==> config.mk <==
export PLATFORM = ihp-sg13g2
export DESIGN_NAME = seq_s_packer
export DESIGN_NICKNAME = d
export VERILOG_FILES = /design/src/rtl/seq_s_packer.sv
export SDC_FILE = /design/constraint.sdc
export NUM_CORES = 1
export LEC_CHECK = 0
export BUFFER_PORTS_ARGS = -buffer_cell sg13g2_buf_2
export CAP_MARGIN = 5
export CORE_ASPECT_RATIO = 0.7
export CORE_MARGIN = 20
export CORE_UTILIZATION = 50
export CTS_CLUSTER_SIZE = 8
export DETAILED_ROUTE_END_ITERATION = 8
export PLACE_DENSITY_LB_ADDON = 0.2
export SLEW_MARGIN = 20
export SYNTH_ARGS = -nofsm -noshare
export SYNTH_HDL_FRONTEND = slang
export SYNTH_SLANG_ARGS = --single-unit
export TNS_END_PERCENT = 5
==> constraint.sdc <==
create_clock -name clk -period 1.5 [get_ports clk]
set_input_delay 0.15 -clock clk [delete_from_list [all_inputs] [get_ports clk]]
set_output_delay 0.15 -clock clk [all_outputs]
set_load 0.01 [all_outputs]
==> src/rtl/seq_s_packer.sv <==
`default_nettype none
// seq_s_packer: packs 2-bit nucleotide symbols into PE_ARRAY_SIZE-symbol chunks
// and buffers them in a two-entry FIFO for the PE array. Revision 1.0.

module seq_s_packer #(
  parameter int PE_ARRAY_SIZE     = 64,
  parameter int PE_ARRAY_SIZE_LOG = 6
) (
  input  logic                         clk,
  input  logic                         rst_n,
  input  logic                         i_start,
  input  logic [1:0]                   i_symbol,
  input  logic                         i_symbol_valid,
  input  logic                         i_symbol_last,
  output logic                         o_symbol_ready,
  input  logic                         i_request_s,
  output logic [PE_ARRAY_SIZE*2-1:0]   o_s,
  output logic [PE_ARRAY_SIZE_LOG-1:0] o_s_valid,
  output logic                         o_s_last,
  output logic                         o_s_empty,
  output logic                         o_busy,
  output logic                         o_underflow
);

  localparam int W = PE_ARRAY_SIZE * 2;
  localparam int L = PE_ARRAY_SIZE_LOG;

  typedef enum logic [1:0] {
    IDLE  = 2'd0,
    PACK  = 2'd1,
    DRAIN = 2'd2
  } state_t;

  state_t         state_q, state_d;
  logic [W-1:0]   pack_q, pack_d;
  logic [L-1:0]   cnt_q, cnt_d;
  logic [1:0]     occ_q, occ_d;
  logic [W-1:0]   hd_s_q, hd_s_d, tl_s_q, tl_s_d;
  logic [L-1:0]   hd_v_q, hd_v_d, tl_v_q, tl_v_d;
  logic           hd_l_q, hd_l_d, tl_l_q, tl_l_d;
  logic           und_q, und_d;

  logic           accept;
  logic           close;
  logic           pop;
  logic [W-1:0]   chunk_s;
  logic [L-1:0]   chunk_v;

  assign accept  = (state_q == PACK) && (occ_q < 2'd2) && i_symbol_valid;
  assign close   = accept && ((cnt_q == L'(PE_ARRAY_SIZE - 1)) || i_symbol_last);
  assign pop     = i_request_s && (occ_q != 2'd0);
  assign chunk_s = pack_q | ({{(W-2){1'b0}}, i_symbol} << {cnt_q, 1'b0});
  // A full chunk wraps to 0 here, which is the encoding for "all slots valid".
  assign chunk_v = cnt_q + L'(1);

  always_comb begin
    state_d = state_q;
    pack_d  = pack_q;
    cnt_d   = cnt_q;
    occ_d   = occ_q;
    hd_s_d  = hd_s_q;
    hd_v_d  = hd_v_q;
    hd_l_d  = hd_l_q;
    tl_s_d  = tl_s_q;
    tl_v_d  = tl_v_q;
    tl_l_d  = tl_l_q;
    und_d   = und_q;

    if (i_start) begin
      state_d = PACK;
      pack_d  = '0;
      cnt_d   = '0;
      occ_d   = 2'd0;
      hd_s_d  = '0;
      hd_v_d  = '0;
      hd_l_d  = 1'b0;
      tl_s_d  = '0;
      tl_v_d  = '0;
      tl_l_d  = 1'b0;
      und_d   = 1'b0;
    end else begin
      if (close) begin
        pack_d = '0;
        cnt_d  = '0;
      end else if (accept) begin
        pack_d = chunk_s;
        cnt_d  = cnt_q + L'(1);
      end

      if (i_request_s && (occ_q == 2'd0)) begin
        und_d = 1'b1;
      end

      // Pushes only happen below occupancy 2, so a pop at 2 never sees a push.
      if (pop) begin
        if (occ_q == 2'd2) begin
          hd_s_d = tl_s_q;
          hd_v_d = tl_v_q;
          hd_l_d = tl_l_q;
          tl_s_d = '0;
          tl_v_d = '0;
          tl_l_d = 1'b0;
          occ_d  = 2'd1;
        end else if (close) begin
          hd_s_d = chunk_s;
          hd_v_d = chunk_v;
          hd_l_d = i_symbol_last;
        end else begin
          hd_s_d = '0;
          hd_v_d = '0;
          hd_l_d = 1'b0;
          occ_d  = 2'd0;
        end
      end else if (close) begin
        if (occ_q == 2'd0) begin
          hd_s_d = chunk_s;
          hd_v_d = chunk_v;
          hd_l_d = i_symbol_last;
          occ_d  = 2'd1;
        end else begin
          tl_s_d = chunk_s;
          tl_v_d = chunk_v;
          tl_l_d = i_symbol_last;
          occ_d  = 2'd2;
        end
      end

      case (state_q)
        PACK: begin
          if (close && i_symbol_last) begin
            state_d = DRAIN;
          end
        end
        DRAIN: begin
          if (occ_d == 2'd0) begin
            state_d = IDLE;
          end
        end
        default: state_d = state_q;
      endcase
    end
  end

  always_ff @(posedge clk or negedge rst_n) begin
    if (!rst_n) begin
      state_q <= IDLE;
      pack_q  <= '0;
      cnt_q   <= '0;
      occ_q   <= 2'd0;
      hd_s_q  <= '0;
      hd_v_q  <= '0;
      hd_l_q  <= 1'b0;
      tl_s_q  <= '0;
      tl_v_q  <= '0;
      tl_l_q  <= 1'b0;
      und_q   <= 1'b0;
    end else begin
      state_q <= state_d;
      pack_q  <= pack_d;
      cnt_q   <= cnt_d;
      occ_q   <= occ_d;
      hd_s_q  <= hd_s_d;
      hd_v_q  <= hd_v_d;
      hd_l_q  <= hd_l_d;
      tl_s_q  <= tl_s_d;
      tl_v_q  <= tl_v_d;
      tl_l_q  <= tl_l_d;
      und_q   <= und_d;
    end
  end

  assign o_symbol_ready = (state_q == PACK) && (occ_q < 2'd2);
  assign o_s            = hd_s_q;
  assign o_s_valid      = hd_v_q;
  assign o_s_last       = hd_l_q;
  assign o_s_empty      = (occ_q == 2'd0);
  assign o_busy         = (state_q != IDLE);
  assign o_underflow    = und_q;

endmodule

`default_nettype wire

[After elaboration in Yosys (flattened, before gate mapping)]
Cells that the tools add are included.
Storage, ports and cells
  register bits after elaboration: 409
  logic and storage cells: 94
Operators by class
  bitwise operators: 1
  equality and inequality tests: 8
  reduce and logical (&&, ||, !) cells: 19
  add/sub/neg operators: 1
  shifts and indexed selects: 1
  mux-type cells: 52
  $lt $le $gt $ge: 1
Operators with widths (count)
  $mux 128: 14
  $or 128x128->128: 1
  $shl 2x7->128: 1
  $mux 6: 14
  $mux 2: 10
  $mux 1: 13
  $reduce_bool 3->1: 4
  $ne 3x2->1 const B: 3
  $add 6x1->6 const B: 1
  $eq 6x6->1 const B: 1
  $logic_and 1x1->1: 6
  $reduce_and 3->1: 2
  $reduce_bool 2->1: 3
  $eq 2x2->1 const B: 2
  $logic_not 2->1: 2
  $pmux 2 s2: 1
  $ne 3x3->1 const B: 1
  $eq 2x1->1 const B: 1
  $lt 2x2->1 const B: 1
  $reduce_and 2->1: 1
  $logic_or 1x1->1: 1

[Longest topological paths before layout]
Gate-level depths: netlist of the first run.
  depth after elaboration: 12
  depth in mapped cells: 11

[Worst setup path before layout of the first run]
Ideal clock, no wire load.
  path kind: register -> register
  from: register occ_q[1]
  to: register hd_s_q[107], in the netlist o_s[107]
  cell stages (with the launch flop): 11
  period minus slack after synthesis: 1314 ps
  setup time: 117 ps
  data required time: 1383 ps
  arrival time: 1197 ps
  path buffers: 5
  slack: 186 ps
  path through: dfrbpq_1 -> buf_8 -> nand2b_2 -> or2_1 -> buf_4 -> or4_1 -> buf_4 -> buf_16 -> buf_16 -> o21ai_1 -> a21o_1
Between the ends
  word-level cells in the longest chain between the ends: 8
  elaborated cells on any way between the ends: 15
Ends and longest elaborated chain
  from (decl): line 37  | logic [1:0] occ_q, occ_d;
  from (signal assigned): line 149  | occ_q <= 2'd0;
  from (signal assigned): line 161  | occ_q <= occ_d;
  $lt 2x2->1: line 49  | assign accept = (state_q == PACK) && (occ_q < 2'd2) && i_symbol_valid;
  $logic_and 1x1->1 (2 in series): line 49
  $logic_and 1x1->1: line 50  | assign close = accept && ((cnt_q == L'(PE_ARRAY_SIZE - 1)) || i_symbol_last);
  $mux 128: line 104  | end else if (close) begin
  $mux 128: line 96  | if (occ_q == 2'd2) begin
  $mux 128: line 95  | if (pop) begin
  $mux 128: line 69  | if (i_start) begin
  to (signal assigned): line 162  | hd_s_q <= hd_s_d;
  to (decl): line 38  | logic [W-1:0] hd_s_q, hd_s_d, tl_s_q, tl_s_d;
Several ways; a longest one is shown, not always the timed one.
A chain may end at the register's enable or synchronous reset.

[Worst setup path in the final report of the first run]
  from: register cnt_q[0]
  to: register hd_s_q[109], in the netlist o_s[109]
Between the ends
  word-level cells in the longest chain between the ends: 7
  elaborated cells on any way between the ends: 13
Ends and longest elaborated chain
  from (decl): line 36  | logic [L-1:0] cnt_q, cnt_d;
  from (signal assigned): line 160  | cnt_q <= cnt_d;
  $eq 6x6->1: line 50
  $logic_or 1x1->1: line 50
  $logic_and 1x1->1: line 50
  $mux 128: line 104
  $mux 128: line 96
  $mux 128: line 95
  $mux 128: line 69
Several ways; a longest one is shown, not always the timed one. The select of a mux whose other input is x is not followed.

==> results of run 1 <==
## how the worst min path moves through the flow
stage	slack (ns)	depth (start not counted)	startpoint	to
2_1_floorplan	0.25	0	rst_n	cnt_q[0]$_DFFE_PN0P_
3_3_place_gp	0.27	2	tl_s_q[102]$_DFFE_PN0P_	tl_s_q[102]$_DFFE_PN0P_
3_5_place_dp	0.28	2	pack_q[33]$_DFFE_PN0P_	pack_q[33]$_DFFE_PN0P_
4_1_cts	0.004	2	i_start	cnt_q[2]$_DFFE_PN0P_
5_1_grt	0.01	2	i_start	cnt_q[2]$_DFFE_PN0P_
6_report	0.04	2	i_start	cnt_q[2]$_DFFE_PN0P_
## metal layers
layer	up-vias	share of wire
Metal1	7078	-
Metal2	6663	0.48
Metal3	290	0.49
Metal4	9	0.029
Metal5	-	0.00090
## synthesized netlist by cell type (all sizes together), types with 3 or more instances
library cell | instances | area [sq um]
nor2 | 146 | 1080
dfrbpq | 409 | 20000
xnor2 | 3 | 43.5
buf | 136 | 1730
or4 | 3 | 43.5
nor3 | 77 | 757
a21o | 137 | 1740
and3 | 5 | 63.5
o21ai | 284 | 2580
nor4 | 3 | 32.7
nand2b | 7 | 68.9
a21oi | 201 | 1830
nand2 | 285 | 2070
inv | 7 | 38.1
nand3 | 4 | 36.3
## critical path, delay by kind of cell, from the launching register on
family | cells | cell delay, ns
DFF | 1 | 0.19
and+or+nand+nor | 2 | 0.37
buffers and inverters | 2 | 0.30
AOI/OAI and AO/OA | 3 | 0.48
## cell type report
cell class              instances  area (sq um)  area share
inverters                       7          39.9     0.00105
flip-flops and latches        409         20000       0.526
clock buffers                  66          2990      0.0786
repair buffers                502          4540       0.119
multi-input cells            1166         10500       0.275
clock inverters                 1          5.44    0.000143
## repair_timing
item | CTS | global route
setup buffers | 0 | 11
endpoints found under the setup margin | 14 | 232
resized for setup | 2 | 31
endpoints found under the hold margin | 0 | 0
pin swaps | 1 | 9
## logic make-up after synthesis
group,count (synthesis)
buf+inv,143
simple gates,537
xor+xnor,4
compound gates,624
mux,1
flops,409
## power groups by stage
stage	logic (mW)	clock network (mW)	registers (mW)
2_1_floorplan	0.528	0	15.0
3_3_place_gp	1.02	0	15.0
3_5_place_dp	1.03	0	15.0
4_1_cts	1.04	9.64	14.9
5_1_grt	1.16	10.0	14.9
6_report	1.07	9.60	14.9
## registers in the layout, summed over array words and instances (netlist names)
| name | flops |
|---|---|
| state_q | 2 |
| tl_v_q | 6 |
| o_s | 128 |
| tl_s_q | 128 |
| pack_q | 128 |
| o_s_valid | 6 |
| o_s_last | 1 |
| tl_l_q | 1 |
| occ_q | 2 |
| o_underflow | 1 |
| cnt_q | 6 |
## metrics by stage
step	setup TNS [ns]	setup WS (ns)	cell area [sq um]	total power, mW
2_1_floorplan	0	0.186	32300	15.5
3_3_place_gp	0	0.0345	34900	16.0
3_5_place_dp	-0.117	-0.0383	34900	16.0
4_1_cts	0	0.000345	37900	25.5
5_1_grt	-0.439	-0.0373	38100	26.0
6_report	0	0.0264	38100	25.5
==> impl_metrics.toml, run 1 <==
[outcome]
run_status = "finished clean"

[timing]
min_period_ns = 1.47
fin_crit_sh = 0.982
whs_ns = 0.0432
setup_viol = 0
max_freq_mhz = 679
finalHoldViolations = 0
drv_fanout = 0
tightest_slew_ns = 0.388
maxSlewViolCount = 0
finClkSkew_ns = 0.00784
grt_setup_unrepaired = "true"
slew_headroom = 0.845

[synthesis]
ys_seq_area_frac = 0.621
syn_area_sq_um = 32300
synth_xor_area_frac = 0.00180
synthCells = 1718
ys_types = 32
ys_seq_elements = 409
synth_ff_type = "dfrbpq_1"
synthSimpleGateAreaFrac = 0.131
synth_nets = 1726
syn_avg_cell_area_sq_um = 18.8
yosys_warnings = 1
synth_compound_area_frac = 0.191
synth.area.mux_share = 0.000562
synth_comb_area_leader = "compound AO/OA/AOI/OAI gates"

[job]
drv_cap = 0

[setup_path]
crit_path_end = "o_s[109]$_DFFE_PN0P_"
cp_data_required_time_ns = 1.66
cp-end-kind = "register"
cp_common_cell = "buf_1"
worst-r2r-setup-slack_ns = 0.03
worst-path-max-fanout = 5
path_cells = "buf_1 > nand2b_1 > nor2_1 > buf_1 > a21oi_1 > o21ai_1 > a21o_1"
worstRegToRegCells = 7
slowest_delay_ns = 0.22
cp_slowest_cell = "o21ai_1"
crit-reg2reg-launch = "cnt_q[0]$_DFFE_PN0P_"
path_class = "register to register"
arrival_ns = 1.63
critPathLaunch = "cnt_q[0]$_DFFE_PN0P_"
regToRegEndpoint = "o_s[109]$_DFFE_PN0P_"
cp-start-kind = "register"

[route]
drc = 0
dr.pass1.iters = 5
route.metal4.wl_um = 2000
antenna_left = 0
routed_via_density = 6.53
route.metal3.wl_um = 34000
drt_first_iter_violations = 689
post_drt_wl_per_cell_um = 32.1
vias = 14000
wl_metal2_um = 32900
routed_wl_um = 69000

[clock_tree]
clkSlewWorstSetupHoldPaths_ns = 0.02
clk_latency_ns = 0.28
cts_hold_buffers = 0
cts.htree.levels = 3
cts_sinks = 409
cts-buffers-inserted = 61
clk_path_buf_depth = 3
root_buffer = "buf_16"
cts_tree = "built"

[place]
finalWeightedCongestion = 0.507
placed_cells = 2073
placement.io_buffers = 146
hpwlAfterDp_um = 52000

[power_and_ir_drop]
power_frac_comb = 0.042
p_leak_nw = 1820
cellInternalPower_mw = 21.5
vdd_ir_drop_max_mv = 19.7
powerDensity_nw_per_um2 = 670
switchingPower_mw = 4.00
clock_power_share = 0.376
sw_frac_of_total = 0.157
seq_power_share = 0.582

[layout]
nets = 2155
final_cell_mix = "dfrbpq_1 (407), nand2_1 (284), o21ai_1 (284)"
fillCellCount = 3146
final_common_cell = "dfrbpq_1"
final_util = 0.604
synthToLayoutAreaGrowth_pct = 18.1
num_antenna_cells = 0
drive_gt1_frac = 0.166
final_cells = 2151

[floorplanning]
fp.dieH_um = 253
ioPinCount = 147
initial_core_util = 0.512
tap_cells = 0
coreArea_sq_um = 63100
die_w_um = 344
row_count = 55
dieArea_sq_um = 86800

[global_routing]
grt_start_max_net_pins = 9
grtUsagemetal2 = 0.221
antenna_found_initial = 0
grt_busiest_layer = "Metal2"
overflow = 0
grt_usage = 0.102
use_metal3 = 0.185
metal4_usage = 0.00333
grt_pass1_wl_um = 105000
grt_pass1_vias = 15100

[hold_path]
hold_path.class = "input pin to register"
Power figures use the tool's default switching activity.
==> inputs of run 2 (changes only) <==
==> constraint.sdc (replaced) <==
create_clock -name clk -period 1.28 [get_ports clk]
set_input_delay 0.256 -clock clk [delete_from_list [all_inputs] [get_ports clk]]
set_output_delay 0.256 -clock clk [all_outputs]
set_load 0.01 [all_outputs]
==> impl_metrics.toml, run 2 (synthesis gave the netlist of run 1 again) <==
[clock_tree]
cts_hold_buffers = 0
cts.htree.levels = 3
clk_path_buf_depth = 3
cts-buffers-inserted = 61
cts_sinks = 409
clkSlewWorstSetupHoldPaths_ns = 0.02
clk_latency_ns = 0.29
cts_tree = "built"
root_buffer = "buf_16"

[global_routing]
metal4_usage = 0.00111
grt_start_max_net_pins = 9
use_metal3 = 0.192
antenna_found_initial = 0
grtUsagemetal2 = 0.239
overflow = 0
grt_pass1_vias = 15600
grt_busiest_layer = "Metal2"
grt_usage = 0.107
grt_pass1_wl_um = 111000

[floorplanning]
dieArea_sq_um = 86800
ioPinCount = 147
tap_cells = 0
coreArea_sq_um = 63100
row_count = 55
die_w_um = 344
fp.dieH_um = 253
initial_core_util = 0.512

[timing]
min_period_ns = 1.40
grt_setup_unrepaired = "true"
finClkSkew_ns = 0.00739
fin_crit_sh = 1.09
slew_headroom = 0.879
fin_ws_ns = -0.116
setup_viol = 199
maxSlewViolCount = 0
finalHoldViolations = 0
tightest_slew_ns = 0.303
drv_fanout = 0
tns_ns = -7.91
max_freq_mhz = 716
whs_ns = 0.177

[place]
placement.io_buffers = 146
hpwlAfterDp_um = 55000
finalWeightedCongestion = 0.498

[outcome]
run_status = "finished, violations left"
violations = "setup timing"

[layout]
synthToLayoutAreaGrowth_pct = 28.9
num_antenna_cells = 0
final_cell_mix = "dfrbpq_1 (406), o21ai_1 (284), buf_2 (274)"
nets = 2313
final_common_cell = "dfrbpq_1"
drive_gt1_frac = 0.268

[route]
drt_first_iter_violations = 689
routed_via_density = 6.39
post_drt_wl_per_cell_um = 31.7
routed_wl_um = 73200
vias = 14800
drc = 0
antenna_left = 0
dr.pass1.iters = 4

[setup_path]
worstRegToRegCells = 10
path_cells = "nor2_2 > buf_8 > nor2_1 > a221oi_1 > buf_2 > buf_8 > buf_16 > buf_8 > nand2_2 > o21ai_1"
cp_slowest_cell = "a221oi_1"
cp-end-kind = "register"
cp_data_required_time_ns = 1.43
cp_common_cell = "buf_8"
path_class = "register to register"
arrival_ns = 1.55
worst-path-max-fanout = 8
slowest_delay_ns = 0.23
cp-start-kind = "register"

[power_and_ir_drop]
powerDensity_nw_per_um2 = 733
vdd_ir_drop_max_mv = 14.6
p_leak_nw = 1680

[hold_path]
hold_path.class = "input pin to register"
hold_depth = 2

[job]
drv_cap = 0
-- run 2: cell count changes in the layout (fill, tap and decap cells not counted), moves of 21 or more --
cell | previous run | this run
buf_2 | 219 | 274
buf_1 | 239 | 218
buf_4 | 24 | 69
buf_8 | 20 | 87
nand2_2 | 1 | 56
nand2_1 | 284 | 229
-- run 2: per-stage QoR --
step                      power, mW  instance area [sq um]  utilization  worst slack (ns)  instances
final                          30.5                  41600        0.659            -0.116       2309
after global routing           31.1                  41600        0.659            -0.190       2309
after CTS                      30.4                  41000        0.650           -0.0520       2307
after detailed placement       19.0                  37400        0.594            -0.349       2230
after global placement         19.0                  37400        0.593            -0.289       2229
after floorplan                18.2                  32300            -           -0.0339       1718
-- run 2: repair_timing --
item                       in CTS  in global routing
setup endpoints to repair     349                377
pin swaps                      12                 12
gates resized for setup        80                113
setup buffers                  11                  2
-- run 2: final cells by class --
type / instances / area, sq um
Fill cell: 2939 / 21500
Timing Repair Buffer: 660 / 7670
Multi-Input combinational cell: 1166 / 10800
Sequential cell: 409 / 20000
Clock buffer: 66 / 2990
Inverter: 7 / 38.1
Clock inverter: 1 / 5.44
-- run 2: path summary, 6_finish.rpt --
kind                                         from                      to  slack, ns
max                            occ_q[0]$_DFF_PN0_   tl_s_q[0]$_DFFE_PN0P_      -0.12
min reg2reg                pack_q[25]$_DFFE_PN0P_  pack_q[25]$_DFFE_PN0P_       0.28
max in group asynchronous                   rst_n     o_s[89]$_DFFE_PN0P_       0.53
max reg2reg                    occ_q[0]$_DFF_PN0_   tl_s_q[0]$_DFFE_PN0P_      -0.12
min                                       i_start    cnt_q[4]$_DFFE_PN0P_       0.18
min in group asynchronous                   rst_n     o_s[60]$_DFFE_PN0P_       0.26
-- run 2: critical path: cells and delay by family, from the launching register on --
kind / cells / cell delay, ns
simple gates: 3 / 0.23
buf+inv: 5 / 0.56
compound gates: 2 / 0.28
flops: 1 / 0.20
-- run 2: per-layer routing --
metal,wire length [um],part of all wire
Metal4,1570,0.022
Metal5,53,0.00072
Metal2,35900,0.49
Metal3,35700,0.49
-- run 2: where the power goes --
part	total, mW	switching, mW	internal, mW
Combinational	1.74	1.01	0.731
Sequential	17.4	0.0249	17.4
Clock	11.3	3.84	7.49
Total	30.5	4.87	25.6
==> inputs of run 3 (changes only) <==
==> constraint.sdc (replaced) <==
create_clock -name clk -period 1.28 [get_ports clk]
set_input_delay 0.192 -clock clk [delete_from_list [all_inputs] [get_ports clk]]
set_output_delay 0.192 -clock clk [all_outputs]
set_load 0.01 [all_outputs]
==> impl_metrics.toml, run 3 (synthesis gave the netlist of run 1 again) <==
[outcome]
run_status = "finished, violations left"
violations = "setup timing"

[clock_tree]
clk_path_buf_depth = 3
clkSlewWorstSetupHoldPaths_ns = 0.02
cts_tree = "built"
clk_latency_ns = 0.29
cts_sinks = 409
cts.htree.levels = 3
cts_hold_buffers = 0
root_buffer = "buf_16"
cts-buffers-inserted = 61

[floorplanning]
die_w_um = 344
initial_core_util = 0.512
row_count = 55
coreArea_sq_um = 63100
tap_cells = 0
dieArea_sq_um = 86800
ioPinCount = 147
fp.dieH_um = 253

[setup_path]
cp-start-kind = "register"
worstRegToRegCells = 8
worst-r2r-setup-slack_ns = -0.07
arrival_ns = 1.52
slowest_delay_ns = 0.25
crit-reg2reg-launch = "occ_q[1]$_DFF_PN0_"
cp_top_family = "simple AND/OR/NAND/NOR gates"
cp-end-kind = "register"
regToRegEndpoint = "o_s[51]$_DFFE_PN0P_"
path_buf_inv = 3
worst-path-max-fanout = 8
cp_slowest_cell = "or4_1"
path_class = "register to register"
path_cells = "nand2b_2 > or2_1 > or4_1 > buf_4 > buf_8 > buf_1 > o21ai_1 > a21o_1"
cp_data_required_time_ns = 1.45

[global_routing]
antenna_found_initial = 0
metal4_usage = 0
grt_pass1_wl_um = 110000
use_metal3 = 0.195
overflow = 0
grt_busiest_layer = "Metal2"
grtUsagemetal2 = 0.236
grt_usage = 0.107
grt_start_max_net_pins = 9
grt_pass1_vias = 15500

[timing]
fin_ws_ns = -0.0738
grt_setup_unrepaired = "true"
maxSlewViolCount = 0
drv_fanout = 0
slew_headroom = 0.895
tns_ns = -4.86
finalHoldViolations = 0
max_freq_mhz = 739
finClkSkew_ns = 0.00702
tightest_slew_ns = 0.263
min_period_ns = 1.35
fin_crit_sh = 1.06
setup_viol = 197

[route]
routed_wl_um = 73600
post_drt_wl_per_cell_um = 32.0
vias = 14700
dr.pass1.iters = 4
drc = 0
routed_via_density = 6.41
antenna_left = 0
drt_first_iter_violations = 668

[place]
hpwlAfterDp_um = 55100
placed_cells = 2209
placement.io_buffers = 146
place_area_sq_um = 37400
finalWeightedCongestion = 0.498

[job]
drv_cap = 0

[layout]
fillCellCount = 2851
drive_gt1_frac = 0.280
seqCellArea_sq_um = 20000
final_cell_mix = "dfrbpq_1 (404), o21ai_1 (284), buf_2 (245)"
final_cells = 2298
multi_input_area_sq_um = 11000
nets = 2302
final_common_cell = "dfrbpq_1"
synthToLayoutAreaGrowth_pct = 31.0
final_util = 0.671
num_antenna_cells = 0
fin_area_sq_um = 42300

[hold_path]
worst_hold_path.endpoint = "o_underflow$_DFFE_PN0P_"
hold_path.startpoint = "i_start"
hold_path.class = "input pin to register"
hold_depth = 2

[power_and_ir_drop]
power_mw = 30.5
vdd_ir_drop_max_mv = 11.4
powerDensity_nw_per_um2 = 722
p_leak_nw = 1670
==> run 3: stage by stage <==
step           setup slack, ns  hold slack (ns)
4_1_cts                -0.0707           0.0576
6_report               -0.0738            0.102
3_5_place_dp            -0.167            0.276
5_1_grt                 -0.157           0.0803
3_3_place_gp            -0.127            0.271
2_1_floorplan          -0.0339            0.262
==> run 3: worst max-delay path by stage <==
stage / startpoint / end / slack [ns] / depth (start not counted)
floorplan: occ_q[1]$_DFF_PN0_ / o_s[107]$_DFFE_PN0P_ / -0.03 / 10
global placement: cnt_q[3]$_DFFE_PN0P_ / o_s[44]$_DFFE_PN0P_ / -0.13 / 8
detailed placement: cnt_q[3]$_DFFE_PN0P_ / o_s[44]$_DFFE_PN0P_ / -0.17 / 8
CTS: cnt_q[4]$_DFFE_PN0P_ / tl_v_q[2]$_DFFE_PN0P_ / -0.07 / 8
global route: cnt_q[4]$_DFFE_PN0P_ / tl_s_q[83]$_DFFE_PN0P_ / -0.16 / 8
finish: occ_q[1]$_DFF_PN0_ / o_s[51]$_DFFE_PN0P_ / -0.07 / 8
==> run 3: layer usage <==
layer,wire length [um],vias to the layer above
Metal2,35900,7054
Metal5,53,-
Metal3,36200,270
Metal1,-,7407
Metal4,1540,6
==> run 3: final cells by class <==
type	instances	share of cell area
flip-flops and latches	409	0.474
inverters	7	0.000944
clock inverters	1	0.000129
multi-input cells	1166	0.259
clock buffers	66	0.0708
repair buffers	649	0.195
==> run 3: report_power, final <==
group / total, mW / internal [mW] / switching (mW)
clock: 11.3 / 7.49 / 3.82
sequential: 17.4 / 17.4 / 0.0239
combinational: 1.83 / 0.813 / 1.01
==> run 3: what timing repair did <==
action | 4_1_cts | 5_1_grt
gates resized for setup | 69 | 186
pin swaps | 43 | 28
endpoints found under the setup margin | 343 | 401
setup buffers | 10 | 12
